## config.mk

```make
export PLATFORM = asap7
export DESIGN_NAME = decode_int_sched_flat
export DESIGN_NICKNAME = d
export VERILOG_FILES = /design/src/rtl/decode_int_sched_if.sv /design/src/rtl/decode_int_sched.sv /design/src/flat_wrapper.sv
export SDC_FILE = /design/constraint.sdc
export NUM_CORES = 1
export LEC_CHECK = 0
export BUFFER_PORTS_ARGS = -buffer_cell BUFx3_ASAP7_75t_R
export CAP_MARGIN = 5
export CORE_MARGIN = 1
export CORE_UTILIZATION = 46
export CORNER = BC
export DETAILED_ROUTE_END_ITERATION = 16
export HOLD_SLACK_MARGIN = 10.0
export MAX_ROUTING_LAYER = M5
export PLACE_DENSITY = 0.75
export RECOVER_POWER = 100
export SETUP_SLACK_MARGIN = 2.0
export SLEW_MARGIN = 10
export SYNTH_ARGS = -nofsm -noshare
export SYNTH_HDL_FRONTEND = slang
export SYNTH_SLANG_ARGS = --single-unit
export TNS_END_PERCENT = 20
```

## constraint.sdc

```tcl
# times in ps, capacitances in fF
create_clock -name clk -period 300 [get_ports clk]
set_input_delay 30 -clock clk [delete_from_list [all_inputs] [get_ports clk]]
set_output_delay 30 -clock clk [all_outputs]
set_load 1 [all_outputs]
```

## src/rtl/decode_int_sched_if.sv

```systemverilog
// Bundle between the decode pipeline (master) and the interrupt scheduler (slave).
// Carries nmi_req/nmi_vector only when DECODE_INT_SCHED_NMI_EN is defined.
interface decode_int_sched_if #(
  parameter int unsigned VECW = 8
);
`ifdef DECODE_INT_SCHED_NMI_EN
  logic            nmi_req;
  logic [VECW-1:0] nmi_vector;
`endif
  logic            int_req;
  logic [VECW-1:0] int_vector;
  logic [31:0]     eflags_reg;
  logic            s0_valid;
  logic            s0_ready;
  logic            s0_rom_in_control;
  logic            iretd;
  logic            iretd_done;
  logic            flush;
  logic            handle_int_done;
  logic            handle_int;
  logic            iretd_halt;
  logic            int_ack;
  logic [VECW-1:0] int_vector_q;
  logic            busy;
  logic            timeout_err;

  modport master (
`ifdef DECODE_INT_SCHED_NMI_EN
    output nmi_req, nmi_vector,
`endif
    output int_req, int_vector, eflags_reg, s0_valid, s0_ready, s0_rom_in_control,
    output iretd, iretd_done, flush, handle_int_done,
    input  handle_int, iretd_halt, int_ack, int_vector_q, busy, timeout_err
  );

  modport slave (
`ifdef DECODE_INT_SCHED_NMI_EN
    input  nmi_req, nmi_vector,
`endif
    input  int_req, int_vector, eflags_reg, s0_valid, s0_ready, s0_rom_in_control,
    input  iretd, iretd_done, flush, handle_int_done,
    output handle_int, iretd_halt, int_ack, int_vector_q, busy, timeout_err
  );
endinterface

```

## src/rtl/decode_int_sched.sv

```systemverilog
// Interrupt injection scheduler: latches a request, waits for a decode boundary, injects the ROM
// sequence and watches for completion. Optional NMI path under DECODE_INT_SCHED_NMI_EN.
module decode_int_sched #(
  parameter int unsigned TIMEOUT = 255,
  parameter int unsigned VECW    = 8
) (
  input logic               clk,
  input logic               reset,
  decode_int_sched_if.slave bus
);

  typedef enum logic [2:0] {
    IDLE      = 3'd0,
    WAIT_BND  = 3'd1,
    INJECT    = 3'd2,
    WAIT_DONE = 3'd3,
    IRET_HOLD = 3'd4
  } state_t;

  state_t          state, state_n;
  logic            pending, pending_n;
  logic [VECW-1:0] vec_q, vec_n;
  logic [15:0]     cnt, cnt_n;
  logic            terr, terr_n;
  logic            ack, ack_n;
  logic            boundary, take_int, clr_pend;
  logic            eflags_unused;
`ifdef DECODE_INT_SCHED_NMI_EN
  logic            nmi_q, nmi_n, halt_q, halt_n, take_nmi;
`endif

  assign eflags_unused = ^{bus.eflags_reg[31:10], bus.eflags_reg[8:0]};
  assign boundary = !bus.s0_rom_in_control && (!bus.s0_valid || bus.s0_ready);
  assign take_int = !pending && bus.int_req && bus.eflags_reg[9];
`ifdef DECODE_INT_SCHED_NMI_EN
  assign take_nmi = !pending && bus.nmi_req;
`endif

  always_comb begin
    state_n   = state;
    pending_n = pending;
    vec_n     = vec_q;
    cnt_n     = '0;
    terr_n    = terr;
    ack_n     = 1'b0;
    clr_pend  = 1'b0;
`ifdef DECODE_INT_SCHED_NMI_EN
    nmi_n     = nmi_q;
    halt_n    = halt_q;
`endif
    unique case (state)
      IDLE: begin
        if (bus.s0_valid && bus.iretd) state_n = IRET_HOLD;
        else if (pending)              state_n = WAIT_BND;
      end
      WAIT_BND: begin
        if (!bus.flush && boundary) state_n = INJECT;
      end
      INJECT: state_n = WAIT_DONE;
      WAIT_DONE: begin
        cnt_n = cnt + 16'd1;
        if (bus.handle_int_done) begin
          state_n  = IDLE;
          ack_n    = 1'b1;
          clr_pend = 1'b1;
        end else if (cnt == 16'(TIMEOUT - 1)) begin
          state_n  = IDLE;
          terr_n   = 1'b1;
          clr_pend = 1'b1;
        end
      end
      IRET_HOLD: begin
`ifdef DECODE_INT_SCHED_NMI_EN
        // An NMI pre-empts the IRETD wait; the front end stays halted until it is acknowledged.
        if (pending && nmi_q) begin
          state_n = WAIT_BND;
          halt_n  = 1'b1;
        end else
`endif
        if (bus.iretd_done || bus.flush) state_n = IDLE;
      end
      default: state_n = IDLE;
    endcase

    // Completion releases the old request before a new one can be latched on a later cycle.
    if (clr_pend) begin
      pending_n = 1'b0;
`ifdef DECODE_INT_SCHED_NMI_EN
      nmi_n     = 1'b0;
      halt_n    = 1'b0;
    end else if (take_nmi) begin
      pending_n = 1'b1;
      nmi_n     = 1'b1;
      vec_n     = bus.nmi_vector;
`endif
    end else if (take_int) begin
      pending_n = 1'b1;
      vec_n     = bus.int_vector;
    end
  end

  always_ff @(posedge clk or negedge reset) begin
    if (!reset) begin
      state   <= IDLE;
      pending <= 1'b0;
      vec_q   <= '0;
      cnt     <= '0;
      terr    <= 1'b0;
      ack     <= 1'b0;
`ifdef DECODE_INT_SCHED_NMI_EN
      nmi_q   <= 1'b0;
      halt_q  <= 1'b0;
`endif
    end else begin
      state   <= state_n;
      pending <= pending_n;
      vec_q   <= vec_n;
      cnt     <= cnt_n;
      terr    <= terr_n;
      ack     <= ack_n;
`ifdef DECODE_INT_SCHED_NMI_EN
      nmi_q   <= nmi_n;
      halt_q  <= halt_n;
`endif
    end
  end

  assign bus.handle_int   = (state == INJECT) || (state == WAIT_DONE);
`ifdef DECODE_INT_SCHED_NMI_EN
  assign bus.iretd_halt   = (state == IRET_HOLD) || halt_q;
`else
  assign bus.iretd_halt   = (state == IRET_HOLD);
`endif
  assign bus.int_ack      = ack;
  assign bus.int_vector_q = vec_q;
  assign bus.busy         = (state != IDLE);
  assign bus.timeout_err  = terr;

endmodule

```

## src/flat_wrapper.sv

```systemverilog
// flat-port wrapper written by rule: the top's interface ports become plain ports
module decode_int_sched_flat 
#(
  parameter int unsigned TIMEOUT = 255,
  parameter int unsigned VECW    = 8
)
  (clk, reset, bus_int_req, bus_int_vector, bus_eflags_reg, bus_s0_valid, bus_s0_ready, bus_s0_rom_in_control, bus_iretd, bus_iretd_done, bus_flush, bus_handle_int_done, bus_handle_int, bus_iretd_halt, bus_int_ack, bus_int_vector_q, bus_busy, bus_timeout_err);
  decode_int_sched_if #(.VECW(VECW)) bus_i ();
  input logic clk;
  input logic reset;
  input wire logic [$bits(bus_i.int_req)-1:0] bus_int_req;
  input wire logic [$bits(bus_i.int_vector)-1:0] bus_int_vector;
  input wire logic [$bits(bus_i.eflags_reg)-1:0] bus_eflags_reg;
  input wire logic [$bits(bus_i.s0_valid)-1:0] bus_s0_valid;
  input wire logic [$bits(bus_i.s0_ready)-1:0] bus_s0_ready;
  input wire logic [$bits(bus_i.s0_rom_in_control)-1:0] bus_s0_rom_in_control;
  input wire logic [$bits(bus_i.iretd)-1:0] bus_iretd;
  input wire logic [$bits(bus_i.iretd_done)-1:0] bus_iretd_done;
  input wire logic [$bits(bus_i.flush)-1:0] bus_flush;
  input wire logic [$bits(bus_i.handle_int_done)-1:0] bus_handle_int_done;
  output wire logic [$bits(bus_i.handle_int)-1:0] bus_handle_int;
  output wire logic [$bits(bus_i.iretd_halt)-1:0] bus_iretd_halt;
  output wire logic [$bits(bus_i.int_ack)-1:0] bus_int_ack;
  output wire logic [$bits(bus_i.int_vector_q)-1:0] bus_int_vector_q;
  output wire logic [$bits(bus_i.busy)-1:0] bus_busy;
  output wire logic [$bits(bus_i.timeout_err)-1:0] bus_timeout_err;
  assign bus_i.int_req = bus_int_req;
  assign bus_i.int_vector = bus_int_vector;
  assign bus_i.eflags_reg = bus_eflags_reg;
  assign bus_i.s0_valid = bus_s0_valid;
  assign bus_i.s0_ready = bus_s0_ready;
  assign bus_i.s0_rom_in_control = bus_s0_rom_in_control;
  assign bus_i.iretd = bus_iretd;
  assign bus_i.iretd_done = bus_iretd_done;
  assign bus_i.flush = bus_flush;
  assign bus_i.handle_int_done = bus_handle_int_done;
  assign bus_handle_int = bus_i.handle_int;
  assign bus_iretd_halt = bus_i.iretd_halt;
  assign bus_int_ack = bus_i.int_ack;
  assign bus_int_vector_q = bus_i.int_vector_q;
  assign bus_busy = bus_i.busy;
  assign bus_timeout_err = bus_i.timeout_err;
  decode_int_sched #(.TIMEOUT(TIMEOUT), .VECW(VECW)) u_core (.clk(clk), .reset(reset), .bus(bus_i));
endmodule
```

== After elaboration in Yosys (flattened, before gate mapping) ==
Index checks and enable logic that the tools add are counted.
Word-level totals
  flip-flop bits (word level): 30
  output and inout bits: 13
  logic and storage cells: 51
Cells by class
  add/sub/neg operators: 1
  equal/unequal tests: 9
  multiplexer cells: 15
  bitwise operators: 2
  reduce and logical (&&, ||, !) cells: 18
Operator list (number)
  $mux 3: 6
  $add 16x1->16 const B: 1
  $eq 16x8->1 const B: 1
  $mux 16: 1
  $pmux 3 s5: 1
  $mux 1: 7
  $eq 3x2->1 const B: 2
  $logic_and 1x1->1: 5
  $logic_not 1->1: 4
  $ne 2x1->1 const B: 2
  $reduce_and 4->1: 1
  $eq 3x1->1 const B: 1
  $eq 3x3->1 const B: 1
  $logic_not 3->1: 1
  $logic_or 1x1->1: 3
  $ne 3x1->1 const B: 1
  $ne 3x2->1 const B: 1
  $reduce_and 3->1: 1
  $reduce_bool 3->1: 1
  $not 1->1: 2
  $reduce_and 2->1: 1
  $reduce_bool 2->1: 1

== Longest topological paths before layout ==
  word-level depth: 6
  gate-level depth with buffers: 6
  depth with buffers taken out: 5

== Worst setup path after synthesis ==
OpenSTA, ideal clock, no wires.
  path type: register to register
  start: reg u_core.cnt[0]
  end: reg u_core.cnt[15]
  data arrival time: 215.9 ps
  data required time: 285.4 ps
  setup slack: 69.5 ps
  cell stages (with the launch flop): 6
  path buffers: 0
  cell sequence: DFFASRHQNx1 -> OR4x2 -> OR5x1 -> OR5x1 -> XOR2x2 -> AND2x2
Between the ends
  longest elaborated chain between the ends: 2
Ends and longest elaborated chain
  from (decl): line decode_int_sched.sv:23  | logic [15:0] cnt, cnt_n;
  from (signal assigned): line decode_int_sched.sv:118  | cnt <= cnt_n;
  $add 16x1->16: line decode_int_sched.sv:61  | cnt_n = cnt + 16'd1;
  $mux 16: line decode_int_sched.sv:51  | unique case (state)
  named net u_core.cnt_n[15]: line decode_int_sched.sv:23
The timed path passes the listed nets, and every way through them passes these cells.
A chain may end at the register's enable or synchronous reset.

== Worst setup path after layout ==
Same ends and word-level chain as after synthesis.

==> results by group <==
Synth
  • Top cells by area, synth: DFFASRHQNx1, NAND2x1, AND3x1
  • Top-area cell type share of the netlist area: between 50% and 60%
  • Most common cell in the netlist: DFFASRHQNx1
  • Top post-synthesis cells by count: DFFASRHQNx1, NAND2x1, INVx1
  • Syn avg cell area: approximately 0.15 um2
  • Synthesis Warnings: 1
  • Post-Synthesis Cells: 149
  • Top FF cell, synth: DFFASRHQNx1
  • Post-synth top area cell: DFFASRHQNx1
  • Sequential area share after synthesis: around half
  • Ys async rst share: 100%
  • Netlist cell types: 26
  • Mapped Area: about 22 um2
  • Flops & latches, synth: 30

Detailed routing
  • DR vias: 1559
  • WL per Instance: approximately 1.5 um
  • # DRC: 0
  • Number of vias per cell: 5.73
  • 1st-iter DRT viols: 28
  • WL final: 398 um
  • Initial DRT Pass Iterations: 2
  • Final ANT Viol Nets: 0

Critical path
  • Max FO, Critical Path: 7
  • CP Depth: 5
  • CP top delay family: simple AND/OR/NAND/NOR gates
  • Worst R2R End: u_core.cnt[15]
  • R2R depth: 5
  • Setup crit start kind: register
  • RR Startpoint: u_core.cnt[0]
  • Critical Path Max Stage Delay: about 60 ps
  • Slowest-stage cell, CP: DFFASRHQNx1
  • Cell mode on critical path: OR5x1
  • CP arrival: 269 ps
  • Worst-path cell chain: OR4x1, OR5x1, OR5x1, XOR2x2, AND2x2
  • Crit path from: u_core.cnt[0]
  • Critical path type: reg2reg
  • Crit path buffers/inverters: 0
  • Worst setup path endpoint: u_core.cnt[15]
  • Critical Path End Type: register
  • FF-to-FF setup slack: 53 ps
  • Worst Path Required: 322 ps

Min path
  • Min-delay src: bus_int_req
  • Worst hold-check path type: in2reg

Die
  • Die height: between 8 and 9 um
  • Die width: between 8 and 9 um
  • Core area: between 40 and 50 um2
  • Rows: 25
  • Initial Utilization: a little under half
  • Top-Level Pins: 63
  • Die Footprint: 80.4 um2

STA
  • Clock Skew: 3.76 ps
  • Unrepaired setup endpoints after global routing: false
  • Min Tclk post-route: 247 ps
  • Setup violators final: 0
  • Max Clock Freq: about 4100 MHz
  • Setup TNS: 0 ps
  • Final worst setup slack: 53.4 ps
  • Slew Limit Fails: 0
  • Worst-Margin Slew: just under 100 ps
  • Final Cycle Share: 82.2%
  • Final Hold Fails: 0
  • Max-slew headroom: 69.5%

Placed design
  • Placed cell areas: approximately 28 um2
  • Port bufs: 31
  • DP Worst Slack: around 60 ps
  • Placed Instances: 256
  • DPL Wire Length: approximately 300 um
  • Placer congestion estimate: 0.607

GRT
  • Gr usage total: under 10%
  • Vias in the first global route: 1561
  • First-pass GRT wire length: around 690 um
  • Total gr overflow: 0
  • Largest net degree at the start of global routing: 31

Clocking
  • H-tree depth: 2
  • CTS Buf Count: 5
  • Clock sinks: 30
  • Clock Tree Buf Depth: 2
  • Clock-pin slew on the worst setup and hold paths: 21 ps
  • Clock latency on the worst-skew pair: between 30 and 40 ps
  • Root Driver: BUFx2
  • CTS tree: built
  • Post-CTS Setup Bufs: 0

Power and ir drop
  • Peak supply drop: 0.00346 V
  • Static Leak: 0.0136 uW
  • Power density cells: 15700 nW/um2

Run
  • MaxCap Viol Count: 0

Cells and area
  • Post-Layout Cell Count: between 200 and 300
  • Fin area: 28.8 um2
  • Area grow syn2layout: 29.0%
  • Fraction of layout cells with a size suffix above 1: 34.2%
  • Final net count: 272
  • Number of diodes: 0
  • Finished Core Util: 61.8%

Run status
  • Outcome: finished clean
[per-stage QoR]
stage	power (uW)	hold WS [ps]
floorplan	288	13.1
global placement	346	38.4
detailed placement	349	38.6
CTS	467	11.2
global route	470	10.3
finish	453	13.0
[report_power, final]
| group | total [uW] | switching, uW | internal (uW) |
|---|---|---|---|
| Sequential | 185 | 31.7 | 154 |
| Clock | 117 | 49.7 | 67.1 |
| Combinational | 151 | 71.4 | 79.4 |
| Total | 453 | 153 | 300 |
[worst min-delay path, delay by kind of cell]
family / cells / cell delay (ps)
simple gates: 1 / 13
compound gates: 1 / 8
buf+inv: 1 / 11
[cell usage in the layout, fill, tap and decap left out, types with 6 or more instances in the layout]
cell type / instances
TIEHIx1: 30
OAI22x1: 6
AND3x1: 17
BUFx2: 28
NAND2x1: 20
BUFx3: 17
INVx1: 19
AND2x2: 8
DFFASRHQNx1: 30
[kinds of logic (layout without fill, tap and decap cells)]
group / Yosys count / in the layout / share of synthesized area [%]
buffers and inverters: 22 / 66 / 4.70
AND/OR/NAND/NOR: 73 / 73 / 31.1
flip-flops: 30 / 30 / 50.9
AO/OA/AOI/OAI: 20 / 20 / 10.9
XOR/XNOR: 3 / 3 / 2.15
other: 1 / 30 / 0.196
[worst min-delay path by stage]
stage | end | cells past startpoint
6_report | u_core.pending | 3
3_5_place_dp | u_core.bus.int_vector_q[3] | 1
2_1_floorplan | u_core.bus.int_ack | 0
3_3_place_gp | u_core.bus.int_vector_q[6] | 1
4_1_cts | u_core.cnt[6] | 2
5_1_grt | u_core.pending | 3
[repair_timing]
action | 4_1_cts | 5_1_grt
resized for setup | 0 | 0
endpoints found under the hold margin | 37 | 2
hold buffers | 8 | 1
[final cells by class]
cell class	count	area, um2
multi-input combinational	96	9.86
timing repair buffer	40	3.16
tie	30	1.31
sequential	30	11.4
tap	50	1.46
fill	250	17.8
clock buffer	7	0.831
inverter	19	0.831
[flip-flops by register name, summed over array words and instances (netlist names)]
signal                   cells
u_core.bus.int_vector_q      8
u_core.bus.timeout_err       1
u_core.cnt                  16
u_core.bus.int_ack           1
u_core.state                 3
u_core.pending               1
[metal layers]
layer	wire length [um]	track usage, %
M7	0	-
M6	0	-
M5	16	2.31
M4	35	2.62
M3	206	14.4
M2	140	13.3
(Power assumes the default switching activity.)
